[config.mk]
export PLATFORM = ihp-sg13g2
export DESIGN_NAME = lzc_seq
export DESIGN_NICKNAME = d
export VERILOG_FILES = /design/src/rtl/lzc_pkg.sv /design/src/rtl/lzc_chunk.sv /design/src/rtl/lzc_seq.sv
export SDC_FILE = /design/constraint.sdc
export NUM_CORES = 1
export LEC_CHECK = 0
export BUFFER_PORTS_ARGS = -buffer_cell sg13g2_buf_4
export CORE_ASPECT_RATIO = 1.75
export CORE_MARGIN = 20
export CORE_UTILIZATION = 62
export CTS_BUF_LIST = sg13g2_buf_4 sg13g2_buf_8
export DETAILED_ROUTE_END_ITERATION = 6
export PLACE_DENSITY = 0.89
export SYNTH_ARGS = -nofsm -noshare
export SYNTH_HDL_FRONTEND = slang
export SYNTH_SLANG_ARGS = --single-unit
[constraint.sdc]
create_clock -name clk -period 2.3 [get_ports clk]
set_input_delay 0.69 -clock clk [delete_from_list [all_inputs] [get_ports clk]]
set_output_delay 0.69 -clock clk [all_outputs]
set_load 0.005 [all_outputs]
[src/rtl/lzc_pkg.sv]
// ============================================================================
// Module  : lzc_pkg
// Brief   : Shared types and helpers for the sequential leading-zero counter.
// Revision: 1.0
// ============================================================================
`default_nettype none

package lzc_pkg;

    typedef enum logic {
        LZC_ZEROS = 1'b0,
        LZC_ONES  = 1'b1
    } lzc_mode_e;

    typedef enum logic [1:0] {
        IDLE = 2'd0,
        SCAN = 2'd1,
        DONE = 2'd2
    } lzc_state_e;

    // Count width must hold the value WIDTH itself, hence the extra bit.
    function automatic int lzc_count_width(input int width);
        return $clog2(width) + 1;
    endfunction

endpackage

`default_nettype wire

[src/rtl/lzc_chunk.sv]
// ============================================================================
// Module  : lzc_chunk
// Brief   : Combinational CHUNK-bit leading-zero count, radix-2 recursive tree.
// Revision: 1.0
// ============================================================================
`default_nettype none

module lzc_chunk #(
    parameter  int CHUNK = 16,
    localparam int CW    = $clog2(CHUNK)
) (
    input  logic [CHUNK-1:0] data,
    output logic [CW-1:0]    count,
    output logic             nonzero
);

    generate
        if (CHUNK == 2) begin : g_base
            assign nonzero = |data;
            assign count   = ~data[1];
        end else begin : g_tree
            logic [CW-2:0] cnt_hi;
            logic [CW-2:0] cnt_lo;
            logic          nz_hi;
            logic          nz_lo;

            lzc_chunk #(.CHUNK(CHUNK/2)) u_hi (
                .data    (data[CHUNK-1 -: CHUNK/2]),
                .count   (cnt_hi),
                .nonzero (nz_hi)
            );

            lzc_chunk #(.CHUNK(CHUNK/2)) u_lo (
                .data    (data[CHUNK/2-1:0]),
                .count   (cnt_lo),
                .nonzero (nz_lo)
            );

            // Count is only meaningful when nonzero is set.
            assign nonzero = nz_hi | nz_lo;
            assign count   = nz_hi ? {1'b0, cnt_hi} : {1'b1, cnt_lo};
        end
    endgenerate

endmodule

`default_nettype wire

[src/rtl/lzc_seq.sv]
// ============================================================================
// Module  : lzc_seq
// Brief   : Handshaked multi-cycle leading-zero/one counter, CHUNK bits/cycle.
//           Optional macro LZC_SEQ_FIXED_LATENCY_EN: always scan all chunks.
// Revision: 1.0
// ============================================================================
`default_nettype none

module lzc_seq
    import lzc_pkg::*;
#(
    parameter  int WIDTH  = 64,
    parameter  int CHUNK  = 16,
    localparam int NCHUNK = WIDTH / CHUNK,
    localparam int COUNT  = lzc_count_width(WIDTH)
) (
    input  logic             clk,
    input  logic             rst_n,
    input  logic             in_valid,
    output logic             in_ready,
    input  logic [WIDTH-1:0] A,
    input  logic             mode,
    output logic             out_valid,
    input  logic             out_ready,
    output logic [COUNT-1:0] Z,
    output logic             all_zero
);

    localparam int              IDXW     = (NCHUNK > 1) ? $clog2(NCHUNK) : 1;
    localparam int              CW       = $clog2(CHUNK);
    localparam logic [IDXW-1:0] LAST_IDX = IDXW'(NCHUNK - 1);

    generate
        if (CHUNK < 2 || (CHUNK & (CHUNK - 1)) != 0) begin : g_bad_chunk
            $error("lzc_seq: CHUNK must be a power of two and at least 2");
        end
        if (WIDTH % CHUNK != 0) begin : g_bad_width
            $error("lzc_seq: WIDTH must be a multiple of CHUNK");
        end
    endgenerate

    lzc_state_e       state;
    logic [WIDTH-1:0] operand;
    logic [IDXW-1:0]  idx;
    logic [CHUNK-1:0] chunk;
    logic [CW-1:0]    chunk_cnt;
    logic             chunk_nz;
    logic [COUNT-1:0] chunk_z;
    logic             accept;
`ifdef LZC_SEQ_FIXED_LATENCY_EN
    logic             hit_found;
    logic [COUNT-1:0] hit_z;
`endif

    assign chunk = operand[WIDTH-1-int'(idx)*CHUNK -: CHUNK];

    lzc_chunk #(.CHUNK(CHUNK)) u_chunk (
        .data    (chunk),
        .count   (chunk_cnt),
        .nonzero (chunk_nz)
    );

    // CHUNK is a power of two, so idx*CHUNK + count is a plain concatenation.
    assign chunk_z  = COUNT'({idx, chunk_cnt});
    assign in_ready = (state == IDLE) | ((state == DONE) & out_ready);
    assign accept   = in_valid & in_ready;

    always_ff @(posedge clk or negedge rst_n) begin
        if (!rst_n) begin
            state     <= IDLE;
            operand   <= '0;
            idx       <= '0;
            Z         <= '0;
            all_zero  <= 1'b0;
            out_valid <= 1'b0;
`ifdef LZC_SEQ_FIXED_LATENCY_EN
            hit_found <= 1'b0;
            hit_z     <= '0;
`endif
        end else begin
            case (state)
                IDLE, DONE: begin
                    if (accept) begin
                        // Leading ones are counted as leading zeros of ~A.
                        operand   <= (lzc_mode_e'(mode) == LZC_ONES) ? ~A : A;
                        idx       <= '0;
                        state     <= SCAN;
                        out_valid <= 1'b0;
`ifdef LZC_SEQ_FIXED_LATENCY_EN
                        hit_found <= 1'b0;
`endif
                    end else if (state == DONE && out_ready) begin
                        state     <= IDLE;
                        out_valid <= 1'b0;
                    end
                end
                SCAN: begin
`ifdef LZC_SEQ_FIXED_LATENCY_EN
                    if (chunk_nz && !hit_found) begin
                        hit_found <= 1'b1;
                        hit_z     <= chunk_z;
                    end
                    if (idx == LAST_IDX) begin
                        state     <= DONE;
                        out_valid <= 1'b1;
                        if (hit_found) begin
                            Z        <= hit_z;
                            all_zero <= 1'b0;
                        end else if (chunk_nz) begin
                            Z        <= chunk_z;
                            all_zero <= 1'b0;
                        end else begin
                            Z        <= COUNT'(WIDTH);
                            all_zero <= 1'b1;
                        end
                    end else begin
                        idx <= idx + IDXW'(1);
                    end
`else
                    if (chunk_nz) begin
                        Z         <= chunk_z;
                        all_zero  <= 1'b0;
                        state     <= DONE;
                        out_valid <= 1'b1;
                    end else if (idx == LAST_IDX) begin
                        Z         <= COUNT'(WIDTH);
                        all_zero  <= 1'b1;
                        state     <= DONE;
                        out_valid <= 1'b1;
                    end else begin
                        idx <= idx + IDXW'(1);
                    end
`endif
                end
                default: begin
                    state     <= IDLE;
                    out_valid <= 1'b0;
                end
            endcase
        end
    end

endmodule

`default_nettype wire

; ---- Word level (Yosys, flattened, before mapping)
; Index checks and enable logic that the tools add are counted.
[totals]
reg_bits = 77
latchBits = 0
ramBits = 0
mem_bits_ro = 0
in_bits = 69
out_inout_bits = 10
elab_cells = 78
mem_count = 0
[classes]
add_sub_neg = 2
mul = 0
div_mod_pow = 0
order_cmp = 0
n_eq_ne = 8
shifts = 1
mux = 25
bitwise_logic = 19
n_reduce_logical = 17
[ops]
columns = cell, n
row1 = $shiftx A79 B7 Y16, 1
row2 = $mux W64, 1
row3 = $not A64 Y64, 1
row4 = $mux W2, 11
row5 = $reduce_or A2 Y1, 9
row6 = $mux W7, 2
row7 = $not A1 Y1, 8
row8 = $or A1 B1 Y1, 8
row9 = $pmux W2 S2, 2
row10 = $sub A6 B6 Y7 const A, 1
row11 = $mux W3, 2
row12 = $ne A2 B2 Y1 const B, 3
row13 = $ne A3 B3 Y1 const B, 2
row14 = $reduce_and A2 Y1, 3
row15 = $mux W1, 5
row16 = $eq A2 B2 Y1 const B, 2
row17 = $mux W4, 1
row18 = $reduce_and A4 Y1, 1
row19 = $reduce_bool A2 Y1, 2
row20 = $add A2 B1 Y2 const B, 1
row21 = $and A1 B1 Y1, 2
row22 = $eq A2 B1 Y1 const B, 1
row23 = $logic_not A2 Y1, 1
row24 = $pmux W1 S2, 1
row25 = $logic_and A1 B1 Y1, 1

; ---- Longest topological paths before layout
; Gate-level depths: netlist of run 1.
[logic_depth]
word_depth = 8
depth_mapped = 8

; ---- Modules after synthesis
; Synthesis of run 1 repeated with hierarchy kept, for this count alone.
[unflattened]
cells_unflattened = 314
area_unflattened_um2 = 7569.7
[by_module_without_submodules]
columns = module, instances, cells_each, area_each_um2
row1 = lzc_seq, 1, 273, 7139.7
row2 = lzc_chunk (u_chunk.g_tree.u_hi.g_tree.u_hi ...), 4, 3, 34.5
row3 = lzc_chunk (u_chunk.g_tree.u_hi.g_tree.u_hi.g_tree.u_hi ...), 8, 2, 14.5
row4 = lzc_chunk (u_chunk.g_tree.u_hi ...), 2, 4, 52.6
row5 = lzc_chunk (u_chunk), 1, 5, 70.8

; ---- Least setup slack after synthesis of run 1
; No wires, ideal clock.
[synth_path]
path_kind = input -> output
from = input port out_ready
to = output port in_ready
arrival_ps = 891
required_time_ps = 1610
slack_ps = 719
path_stages = 2
n_path_buf = 0
cell_sequence = nand2b_1 > nor2b_1
[synth_via]
elab_chain_cells = 2
[synth_rtl]
columns = item, line
row1 = start: declaration, lzc_seq.sv:24  ; input logic out_ready,
row2 = $and A1 B1 Y1, lzc_seq.sv:65  ; assign in_ready = (state == IDLE) | ((state == DONE) & out_ready);
row3 = $or A1 B1 Y1, lzc_seq.sv:65
row4 = end: declaration, lzc_seq.sv:20  ; output logic in_ready,
; Every way passes these cells.

; ---- Worst setup path after layout of run 1
; Same ends and word-level chain as after synthesis.

==> summary.md, run 1 <==
| Metric | Value |
|---|---|
| Status | `finished, violations left` |
| Failing checks | `fanout limit` |
| Post-CTS sizing | `0` |
| Post-synthesis cell area | `0.00730 mm2` |
| DRT antenna net count | `0` |
| Worst r2r src | `idx[0]` |
| Main combinational cell family by area after synthesis | `XOR/XNOR gates` |
| Avg Cell Area, Syn | `19.0 um2` |
| # Taps | `0` |
| Hold crit path type | `reg2reg` |
| Layout cell share with drive strength beyond 1 | `21.1%` |
| Vias | `3244` |
| Total GRT Usage | `9.34%` |
| Synth warn | `1` |
| Switching part of the total | `20.7%` |
| Post-synthesis cell count | `384` |
| H-tree depth | `4` |
| Cell Pwr Density | `435 mW/mm2` |
| Logic pwr share | `17.0%` |
| Share of power burned in registers | `60.3%` |
| Register area share after synthesis | `50.3%` |
| Hold Path Origin | `operand[24]` |
| Simple-Gate Fraction of Synth Area | `12.3%` |
| Worst R2R Setup Slack | `0.51 ns` |
| 1st-pass router iterations | `4` |
| Iter 0 DRT Violations | `238` |
| Fin. Hold Viols | `0` |
| Leakage | `231 nW` |
| WS Path Type | `in2out` |
| Filler cells | `445` |
| Row count | `37` |
| Clock share of power | `22.7%` |
| CTS tree | `done` |
| Final net count | `572` |
| # IOs | `79` |
| Worst hold path cell count | `2` |
| Diode count | `0` |
| Worst-margin pin slew | `0.352 ns` |
| CTS Root Cell | `buf_8` |
| Commonest non-fill, non-tap cells in the layout | `78 x buf_4, 75 x dfrbpq_1, 75 x o21ai_1` |
| Slew Viols, Final | `0` |
| Max-cap violations | `0` |
| Unrepaired setup endpoints after global routing | `no` |
| Internal Power | `3.08 mW` |
| DP HPWL | `11400 um` |
| Syn_nets | `453` |
| Max-slew headroom | `86.0%` |
| Net Sw Power | `0.803 mW` |
| WP data required | `1.61 ns` |
| Multiplexer share of the synthesized area | `8.85%` |
| Fmax achieved | `0.546 GHz` |
| XOR/XNOR Fraction of Synth Area | `12.7%` |
| PortBufs | `78` |
| Final setup viols | `0` |
| Worst-skew pair later-pin latency | `0.23 ns` |
| Clock buffer depth | `2` |
| Cts bufs inserted | `17` |
| Post-synthesis compound-gate area fraction | `10.9%` |
| Final core utilization | `78.2%` |
| Final instance area | `0.00893 mm2` |
| DIE HEIGHT | `184 um` |
| RR Endpoint | `Z[1]` |
| Post-layout min period | `1.83 ns` |
| R2R cell count | `7` |
| First-pass GRT wire length | `22500 um` |
| Setup_tns | `0 ns` |
| Post-route DRC | `0` |
| VDD IR-drop max | `5080 uV` |
| Core ar. | `0.0114 mm2` |
| Grt total ovfl | `0` |
| Synth cell types | `30` |
| Hold Buf Count CTS | `0` |
| Pwr Total | `3.89 mW` |
| Most common cell after layout, fill and taps aside | `buf_4` |
| Routed Wire Length | `14400 um` |
| Critical Path AT | `1.14 ns` |
| Setup Buffers After CTS | `0` |
| Tcrit/Tclk final | `79.7%` |
| DP Area | `0.00850 mm2` |
| Die Wd | `122 um` |
| Worst Hold Endpoint | `operand[24]` |
| Synth-to-layout area growth | `22.3%` |
| Clock sink count | `75` |
| Critical Path Start Type | `primary input` |
| Placer congestion estimate | `0.528` |
| Seq cells post-synth | `75` |
| Worst Path Max Fanout | `3` |
| Vias in the first global route | `3141` |
| Largest net degree at the start of global routing | `17` |
| Die Area | `0.0224 mm2` |
| Final hold slack | `0.285 ns` |
| Clk pin slew, worst setup/hold paths | `0.03 ns` |
| Max-fanout violation count | `1` |
| Vias per cell | `6.41` |
| Skew final | `0.00710 ns` |
| Number of antenna violations at the first check in global routing | `0` |
| WL/cell | `28.5 um` |
| Critical Path End Type | `primary output` |
| Initial Util | `64.0%` |
-- Yosys cell counts --
master	instances	share of area (%)
mux2_1	2	0.50
nor2_1	5	0.50
nand2b_1	3	0.37
xnor2_1	64	13
a21oi_2	1	0.20
a221oi_1	2	0.40
o21ai_1	75	9.3
nor4_1	1	0.15
a21oi_1	3	0.37
nand2b_2	1	0.20
a22oi_1	2	0.30
or3_1	1	0.17
a21o_1	2	0.35
buf_16	2	1.2
and2_1	4	0.50
dfrbpq_1	75	50
buf_2	2	0.25
and4_1	1	0.20
buf_4	1	0.20
nor2b_1	5	0.62
nor4_2	4	1.2
inv_1	5	0.37
nand2_1	72	7.2
nor3_2	1	0.22
buf_8	1	0.32
mux4_1	16	8.3
buf_1	25	2.5
nand3_1	4	0.50
nand4_1	1	0.15
or2_1	3	0.37
-- cells by family (layout without fill, tap and decap cells) --
group,count (synthesis),in the layout
and+or+nand+nor,106,106
AOI/OAI and AO/OA,85,85
DFF,75,75
xor gates and xnor gates,64,64
buffers and inverters,36,158
muxes,18,18
-- worst max path at each step --
stage	start	slack, ns	endpoint	cells after the start
CTS	out_ready	0.46	in_ready	4
finish	out_ready	0.47	in_ready	4
global route	idx[1]	0.40	state[1]	8
detailed placement	out_ready	0.42	operand[58]	8
global placement	out_ready	0.51	in_ready	4
floorplan	out_ready	0.72	in_ready	2
-- power groups by stage --
stage	combinational [mW]	sequential (mW)	clock, mW
final	0.659	2.34	0.882
after floorplan	0.407	2.30	0
after CTS	0.657	2.34	0.885
after global routing	0.724	2.37	0.943
after global placement	0.615	2.34	0
after detailed placement	0.644	2.35	0
-- final cells by class --
class | count | area, um2 | share of cell area (%)
Timing Repair Buffer | 131 | 1530 | 17.1
Clock inverter | 5 | 27.2 | 0.305
Sequential cell | 75 | 3670 | 41.2
Inverter | 5 | 27.2 | 0.305
Multi-Input combinational cell | 273 | 3270 | 36.6
Clock buffer | 17 | 401 | 4.49
-- through the flow --
stage / instances / setup slack (ns)
floorplan: 384 / 0.719
global placement: 484 / 0.512
detailed placement: 484 / 0.421
CTS: 506 / 0.457
global route: 506 / 0.395
finish: 506 / 0.468
-- worst max-delay path: stages --
cell	delay [ns]
buf_4	0.06
nand2b_1	0.08
nor2b_1	0.17
buf_4	0.14
-- registers in the layout (all words and copies together), names as in the netlist --
register,flops
Z,6
all_zero,1
idx,2
operand,64
state,2
-- routing by layer --
metal / up-vias / routed length, um / GRT usage [%]
Metal1: 1626 / - / -
Metal5: - / 17 / 0
Metal2: 1490 / 8460 / 26.7
Metal3: 124 / 5170 / 11.9
Metal4: 4 / 763 / 0.268
Power figures use the tool's default switching activity.
==> inputs of run 2 (changes only) <==
- CORE_UTILIZATION: 62 -> 57
- PLACE_DENSITY: 0.89 -> 0.83
- clock period: 2.3 -> 1.75 ns (I/O delays scaled with it)
==> run 2 against run 1 <==
Against the previous run:
- the flow still finishes with violations (fanout limit)
- power increased by 32%
- setup slack got worse by 0.36 ns
- register-to-register slack got worse by 0.41 ns
- die area increased by 6.3%
- combinational power increased by 33%
- routed wire length decreased by 0.45%
- worst hold slack about the same
- non-clock buffer count increased by 6
- sequential power increased by 32%
- critical endpoint is now Z[1]
- largest cell class unchanged
==> summary.md, run 2 (synthesis gave the netlist of run 1 again) <==
| Metric | Value |
|---|---|
| DP HPWL | `11800 um (+3.5%)` |
| WL Metal2 | `8160 um (-3.5%)` |
| WL/cell | `28.0 um (-1.6%)` |
| Unrepaired setup endpoints after global routing | `no` |
| Internal Power | `4.07 mW (+32%)` |
| Worst Path Max Fanout | `8 (+5)` |
| Post-CTS sizing | `0 (unchanged)` |
| Failing checks | `fanout limit` |
| Worst slack, placed | `0.0726 ns (-0.349 ns)` |
| Routed Wire Length | `14300 um (-0.45%)` |
| Max reg flops | `64 (unchanged)` |
| WS Path Type | `reg2reg` |
| Tcrit/Tclk final | `94.1%` |
| H-tree depth | `4 (unchanged)` |
| Crit-path max cell delay | `0.27 ns (+0.10 ns)` |
| Number of antenna violations at the first check in global routing | `0 (unchanged)` |
| First-pass GRT wire length | `22200 um (-1.1%)` |
| Post-layout min period | `1.65 ns` |
| PortBufs | `78 (unchanged)` |
| CTS Root Cell | `buf_8` |
| Total GRT Usage | `8.49% (-0.84 points)` |
| CTS tree | `done` |
| Iter 0 DRT Violations | `209 (-12%)` |
| DIE HEIGHT | `190 um (+3.4%)` |
| Hold crit path type | `reg2reg` |
| Metal4 wire length | `751 um (-1.6%)` |
| Initial Util | `59.8% (-4.1 points)` |
| Cts bufs inserted | `17 (unchanged)` |
| Setup Buffers After CTS | `0 (unchanged)` |
| Skew final | `0.00299 ns (-0.00411 ns)` |
| Clock sink count | `75 (unchanged)` |
| Grt total ovfl | `0 (unchanged)` |
| Cell mode on critical path | `buf_8` |
| Multi-input logic area | `0.00327 mm2 (unchanged)` |
| Reg with most FFs | `operand` |
| Core ar. | `0.0122 mm2 (+6.9%)` |
| Diode count | `0 (unchanged)` |
| Worst-margin pin slew | `0.297 ns (-0.0546 ns)` |
| CP max-delay cell | `dfrbpq_1` |
| Max-fanout violation count | `1 (unchanged)` |
| Clk pin slew, worst setup/hold paths | `0.03 ns (about the same)` |
| Hold Buf Count CTS | `0 (unchanged)` |
| Synth-to-layout area growth | `24.6%` |
| CP bufs+invs | `3 (+1)` |
| # IOs | `79 (unchanged)` |
| Share of power burned in registers | `60.4% (about the same)` |
| Cell Pwr Density | `564 mW/mm2 (+30%)` |
| Delay-heaviest family, CP | `buffers and inverters` |
| Die Area | `0.0238 mm2 (+6.3%)` |
| Clock buffer depth | `2 (unchanged)` |
| Critical Path AT | `1.75 ns (+0.61 ns)` |
| Filler cells | `533 (+20%)` |
| Critical Path End Type | `flip-flop` |
| Max-cap violations | `0 (unchanged)` |
| Final setup viols | `0 (unchanged)` |
| Slew Viols, Final | `0 (unchanged)` |
| Fmax achieved | `0.607 GHz` |
| Routed wl Metal3 | `5400 um (+4.5%)` |
| Row count | `38 (+2.7%)` |
| Post-route DRC | `0 (unchanged)` |
| Most common cell after layout, fill and taps aside | `buf_4` |
| Critical Path Start Type | `flip-flop` |
| Largest registers | `operand: 64 flops, Z: 6 flops` |
| DRT antenna net count | `0 (unchanged)` |
| Commonest non-fill, non-tap cells in the layout | `82 x buf_4, 75 x dfrbpq_1, 75 x o21ai_1` |
| 1st-pass router iterations | `4 (unchanged)` |
| Layout cell share with drive strength beyond 1 | `24.4% (+3.3 points)` |
| VDD IR-drop max | `4800 uV (-5.5%)` |
| Largest net degree at the start of global routing | `17 (unchanged)` |
| Worst setup margin | `0.103 ns (-0.364 ns)` |
| Fin. Hold Viols | `0 (unchanged)` |
| Clock share of power | `22.5% (-0.2 points)` |
| Die Wd | `126 um (+2.9%)` |
| Final net count | `578 (+1.0%)` |
| Switching part of the total | `20.6% (-0.10 points)` |
| Max-slew headroom | `88.1% (+2.2 points)` |
| WP data required | `1.86 ns (+0.25 ns)` |
| Placer congestion estimate | `0.528 (+0.17%)` |
| Status | `finished, violations left` |
| Setup_tns | `0 ns (unchanged)` |
| Vias per cell | `6.29 (-1.9%)` |
| Vias in the first global route | `3230 (+2.8%)` |
| Net Sw Power | `1.05 mW (+31%)` |
| Logic pwr share | `17.1% (about the same)` |
| CP cell instances | `buf_8 -> buf_8 -> mux4_1 -> nor4_2 -> nand4_1 -> buf_1 -> o21ai_1 -> a21o_1` |
| Reg area | `0.00367 mm2 (unchanged)` |
| Worst-skew pair later-pin latency | `0.22 ns (about the same)` |
| Vias | `3220 (-0.74%)` |
| # Taps | `0 (unchanged)` |
| Leakage | `265 nW (+15%)` |
-- run 2: power by group through the flow --
stage               combinational [mW]  sequential, mW  clock [mW]
finish                           0.875            3.10        1.15
global route                     0.961            3.13        1.23
CTS                              0.875            3.10        1.17
detailed placement               0.868            3.12           0
global placement                 0.824            3.11           0
floorplan                        0.535            3.03           0
-- run 2: through the flow --
| step | power [mW] | cells | cell area [um2] | hold WS [ns] | utilization (%) |
|---|---|---|---|---|---|
| floorplan | 3.56 | 384 | 7300 | 0.262 | - |
| global placement | 3.93 | 490 | 8670 | 0.274 | 71.0 |
| detailed placement | 3.99 | 490 | 8670 | 0.279 | 71.0 |
| CTS | 5.15 | 512 | 9100 | 0.288 | 74.5 |
| global route | 5.32 | 512 | 9100 | 0.294 | 74.5 |
| finish | 5.13 | 512 | 9100 | 0.285 | 74.5 |
-- run 2: layout make-up --
type / instances / share of cell area (%)
clock inverters: 5 / 0.299
multi-input cells: 273 / 36.0
inverters: 5 / 0.299
flip-flops and latches: 75 / 40.4
clock buffers: 17 / 4.41
repair buffers: 137 / 18.6
-- run 2: path summary, 6_finish.rpt --
kind,cells past startpoint,to,start,slack [ns]
min,2,Z[4],Z[4],0.28
max,8,Z[1],idx[0],0.10
min in group asynchronous,1,operand[55],rst_n,0.51
min reg2reg,2,Z[4],Z[4],0.28
max reg2reg,8,Z[1],idx[0],0.10
max in group asynchronous,3,Z[4],rst_n,0.78
-- run 2: routing by layer --
metal / GRT usage [%] / vias up / part of all wire (%)
Metal3: 11.5 / 117 / 38
Metal4: 0.176 / 3 / 5.2
Metal1: - / 1638 / -
Metal2: 23.8 / 1462 / 57
Metal5: 0 / - / 0.22
-- run 2: worst min-delay path: cells and delay by family, from the launching register on --
kind               cells  cell delay, ns
DFF                    1            0.18
AOI/OAI and AO/OA      2            0.08
==> inputs of run 3 (changes only) <==
- ABC_AREA: unset -> 1
- CORE_UTILIZATION: 57 -> 58
- PLACE_DENSITY: 0.83 -> 0.84
- SETUP_SLACK_MARGIN: unset -> 0.4
==> run 3 against run 2 <==
Against the previous run:
- the flow still finishes with violations (fanout limit)
- highest routed layer unchanged
- largest power group unchanged
- first-iteration DRC count up 97%
- critical path type unchanged
- non-clock buffer count up 81
- utilization up 5.5 points
- clock skew rose by 0.0074 ns
- via count grew 37%
- flip-flop and latch count did not move
==> summary.md, run 3 <==
| Metric | Value |
|---|---|
| Status | `finished, violations left` |
| Failing checks | `fanout limit` |
| Largest net degree at the start of global routing | `17 (unchanged)` |
| Grt total ovfl | `0 (unchanged)` |
| Hold Buf Count CTS | `0 (unchanged)` |
| Hold crit path type | `reg2reg` |
| Share of power burned in registers | `51.0% (-9.4 points)` |
| Net Sw Power | `1.94 mW (+84%)` |
| Clock buffer depth | `2 (unchanged)` |
| Fin. Hold Viols | `0 (unchanged)` |
| Final net count | `755 (+31%)` |
| Cell Pwr Density | `664 mW/mm2 (+18%)` |
| Critical Path Start Type | `flip-flop` |
| Placer congestion estimate | `0.543 (+2.7%)` |
| Slew Viols, Final | `0 (unchanged)` |
| Worst-margin pin slew | `0.236 ns (-0.0610 ns)` |
| Filler cells | `474 (-11%)` |
| Core ar. | `0.0127 mm2 (+3.8%)` |
| Critical Path End Type | `flip-flop` |
| Synth cell count leaders | `115 x nand2_1, 77 x o21ai_1, 75 x dfrbpq_1` |
| Number of antenna violations at the first check in global routing | `0 (unchanged)` |
| Synth top area cells | `dfrbpq_1 49%, xnor2_1 12%, nand2_1 11%` |
| Syn_nets | `549 (+21%)` |
| Dpl cells | `592 (+21%)` |
| Register area share after synthesis | `48.7% (-1.6 points)` |
| WP data required | `1.87 ns (about the same)` |
| Die Area | `0.0241 mm2 (+1.1%)` |
| Leakage | `253 nW (-4.5%)` |
| Most common cell after layout, fill and taps aside | `nand2_1` |
| Max reg flops | `64 (unchanged)` |
| VDD IR-drop max | `6560 uV (+37%)` |
| Total GRT Usage | `11.2% (+2.7 points)` |
| Routed Wire Length | `20000 um (+39%)` |
| Synth-to-layout area growth | `34.4%` |
| Reg with most FFs | `operand` |
| Initial Util | `59.5% (-0.28 points)` |
| H-tree depth | `4 (unchanged)` |
| Seq cells post-synth | `75 (unchanged)` |
| Vias per cell | `6.39 (+1.6%)` |
| WS Path Type | `reg2reg` |
| Worst-skew pair later-pin latency | `0.24 ns (+0.02 ns)` |
| Skew final | `0.0103 ns (+0.00735 ns)` |
| Switching part of the total | `28.9% (+8.3 points)` |
| First-pass GRT wire length | `29000 um (+30%)` |
| Layout cell share with drive strength beyond 1 | `27.9% (+3.5 points)` |
| Fmax achieved | `0.581 GHz (-4.3%)` |
| Avg Cell Area, Syn | `15.7 um2 (-17%)` |
| Post-synthesis cell area | `0.00754 mm2 (+3.3%)` |
| Post-layout min period | `1.72 ns (+0.0745 ns)` |
| Most common cell in the netlist | `nand2_1` |
| Max-slew headroom | `90.6% (+2.4 points)` |
| DIE HEIGHT | `191 um (+0.60%)` |
| Vias in the first global route | `4094 (+27%)` |
| Final setup viols | `0 (unchanged)` |
| 1st-pass router iterations | `4 (unchanged)` |
| Synth cell types | `24 (-20%)` |
| Largest registers | `operand: 64 flops, Z: 6 flops` |
| Synth warn | `1 (unchanged)` |
| # IOs | `79 (unchanged)` |
| PortBufs | `78 (unchanged)` |
| Final hold slack | `0.285 ns (+0.000373 ns)` |
| Diode count | `0 (unchanged)` |
| Commonest non-fill, non-tap cells in the layout | `105 x nand2_1, 100 x buf_1, 82 x buf_4` |
| WL/cell | `29.0 um (+3.5%)` |
| Unrepaired setup endpoints after global routing | `yes` |
| Post-route DRC | `0 (unchanged)` |
| Cts bufs inserted | `17 (unchanged)` |
| Clock sink count | `75 (unchanged)` |
| Max-cap violations | `0 (unchanged)` |
| Top_reg_cell synth | `dfrbpq_1` |
| DRT antenna net count | `0 (unchanged)` |
| CTS Root Cell | `buf_8` |
| Max-fanout violation count | `1 (unchanged)` |
| Vias | `4402 (+37%)` |
| Synth top area share | `48.7% (-1.6 points)` |
| Clock share of power | `17.6% (-4.9 points)` |
| Die Wd | `126 um (+0.52%)` |
| Internal Power | `4.78 mW (+17%)` |
| DP HPWL | `12600 um (+7.2%)` |
| Row count | `39 (+2.6%)` |
| Iter 0 DRT Violations | `411 (+97%)` |
| Critical Path AT | `1.84 ns (+0.09 ns)` |
| Tcrit/Tclk final | `98.4% (+4.3 points)` |
| Largest area contributor in the netlist | `dfrbpq_1` |
| Post-synthesis cell count | `480 (+25%)` |
| Final std cells w/o fill | `689 (+35%)` |
| Logic pwr share | `31.4% (+14 points)` |
| CTS tree | `done` |
| Clk pin slew, worst setup/hold paths | `0.03 ns (about the same)` |
| # Taps | `0 (unchanged)` |
| Worst Path Max Fanout | `6 (-2)` |
-- run 3: logic make-up after synthesis --
family          synth area share [%]
compound gates                  11.5
xor+xnor                        12.3
buf+inv                         7.12
flops                           48.7
simple gates                    20.3
-- run 3: worst paths after layout --
check	slack (ns)	startpoint	to	cells past startpoint
min in group asynchronous	0.51	rst_n	operand[25]	1
worst max-delay path	0.03	idx[0]	Z[0]	16
max in group asynchronous	0.79	rst_n	operand[43]	3
worst max register to register	0.03	idx[0]	Z[0]	16
worst min-delay path	0.29	Z[1]	Z[1]	2
worst min register to register	0.29	Z[1]	Z[1]	2
-- run 3: power groups by stage --
| stage | sequential [mW] | combinational [mW] | clock (mW) |
|---|---|---|---|
| final | 3.43 | 2.11 | 1.19 |
| after global routing | 3.46 | 2.24 | 1.26 |
| after CTS | 3.40 | 1.76 | 1.18 |
| after detailed placement | 3.41 | 1.36 | 0 |
| after global placement | 3.40 | 1.30 | 0 |
| after floorplan | 3.28 | 0.979 | 0 |
-- run 3: critical path, stage by stage, from the launching register on --
cell	delay, ns
dfrbpq_2	0.24
buf_2	0.11
nand2_2	0.13
buf_2	0.13
o21ai_1	0.21
nor2_2	0.10
buf_1	0.10
nand2_1	0.05
nand2_1	0.11
nand2_1	0.08
nand2_1	0.07
nand2_1	0.06
nand2_2	0.06
nand2_2	0.04
nand2_1	0.05
nand2_1	0.05
nand2_1	0.05
-- run 3: metrics by stage --
step / setup slack [ns] / util (%) / power [mW] / setup TNS (ns) / instance area, um2
floorplan: 0.406 / - / 4.26 / 0 / 7540
global placement: 0.144 / 69.5 / 4.70 / 0 / 8810
detailed placement: 0.0608 / 69.5 / 4.77 / 0 / 8810
CTS: 0.309 / 78.9 / 6.34 / 0 / 9990
global route: -0.00560 / 80.0 / 6.96 / -0.00607 / 10100
finish: 0.0288 / 80.0 / 6.73 / 0 / 10100
-- run 3: cell type report --
type                       count  area (um2)  share of cell area [%]
clock inverter                 5        27.2                   0.269
sequential                    75        3680                    36.3
multi-input combinational    353        3480                    34.4
timing repair buffer         218        2400                    23.6
clock buffer                  17         401                    3.96
inverter                      21         149                    1.47
-- run 3: what timing repair did --
| item | in CTS | in global routing |
|---|---|---|
| setup buffers | 68 | 7 |
| pin swaps | 27 | 16 |
| resized for setup | 45 | 25 |
| endpoints found under the setup margin | 12 | 35 |
-- run 3: per-layer routing --
metal | wire [um] | track usage, %
Metal5 | 88 | 0
Metal2 | 9760 | 31.6
Metal3 | 6930 | 13.4
Metal4 | 3200 | 2.29
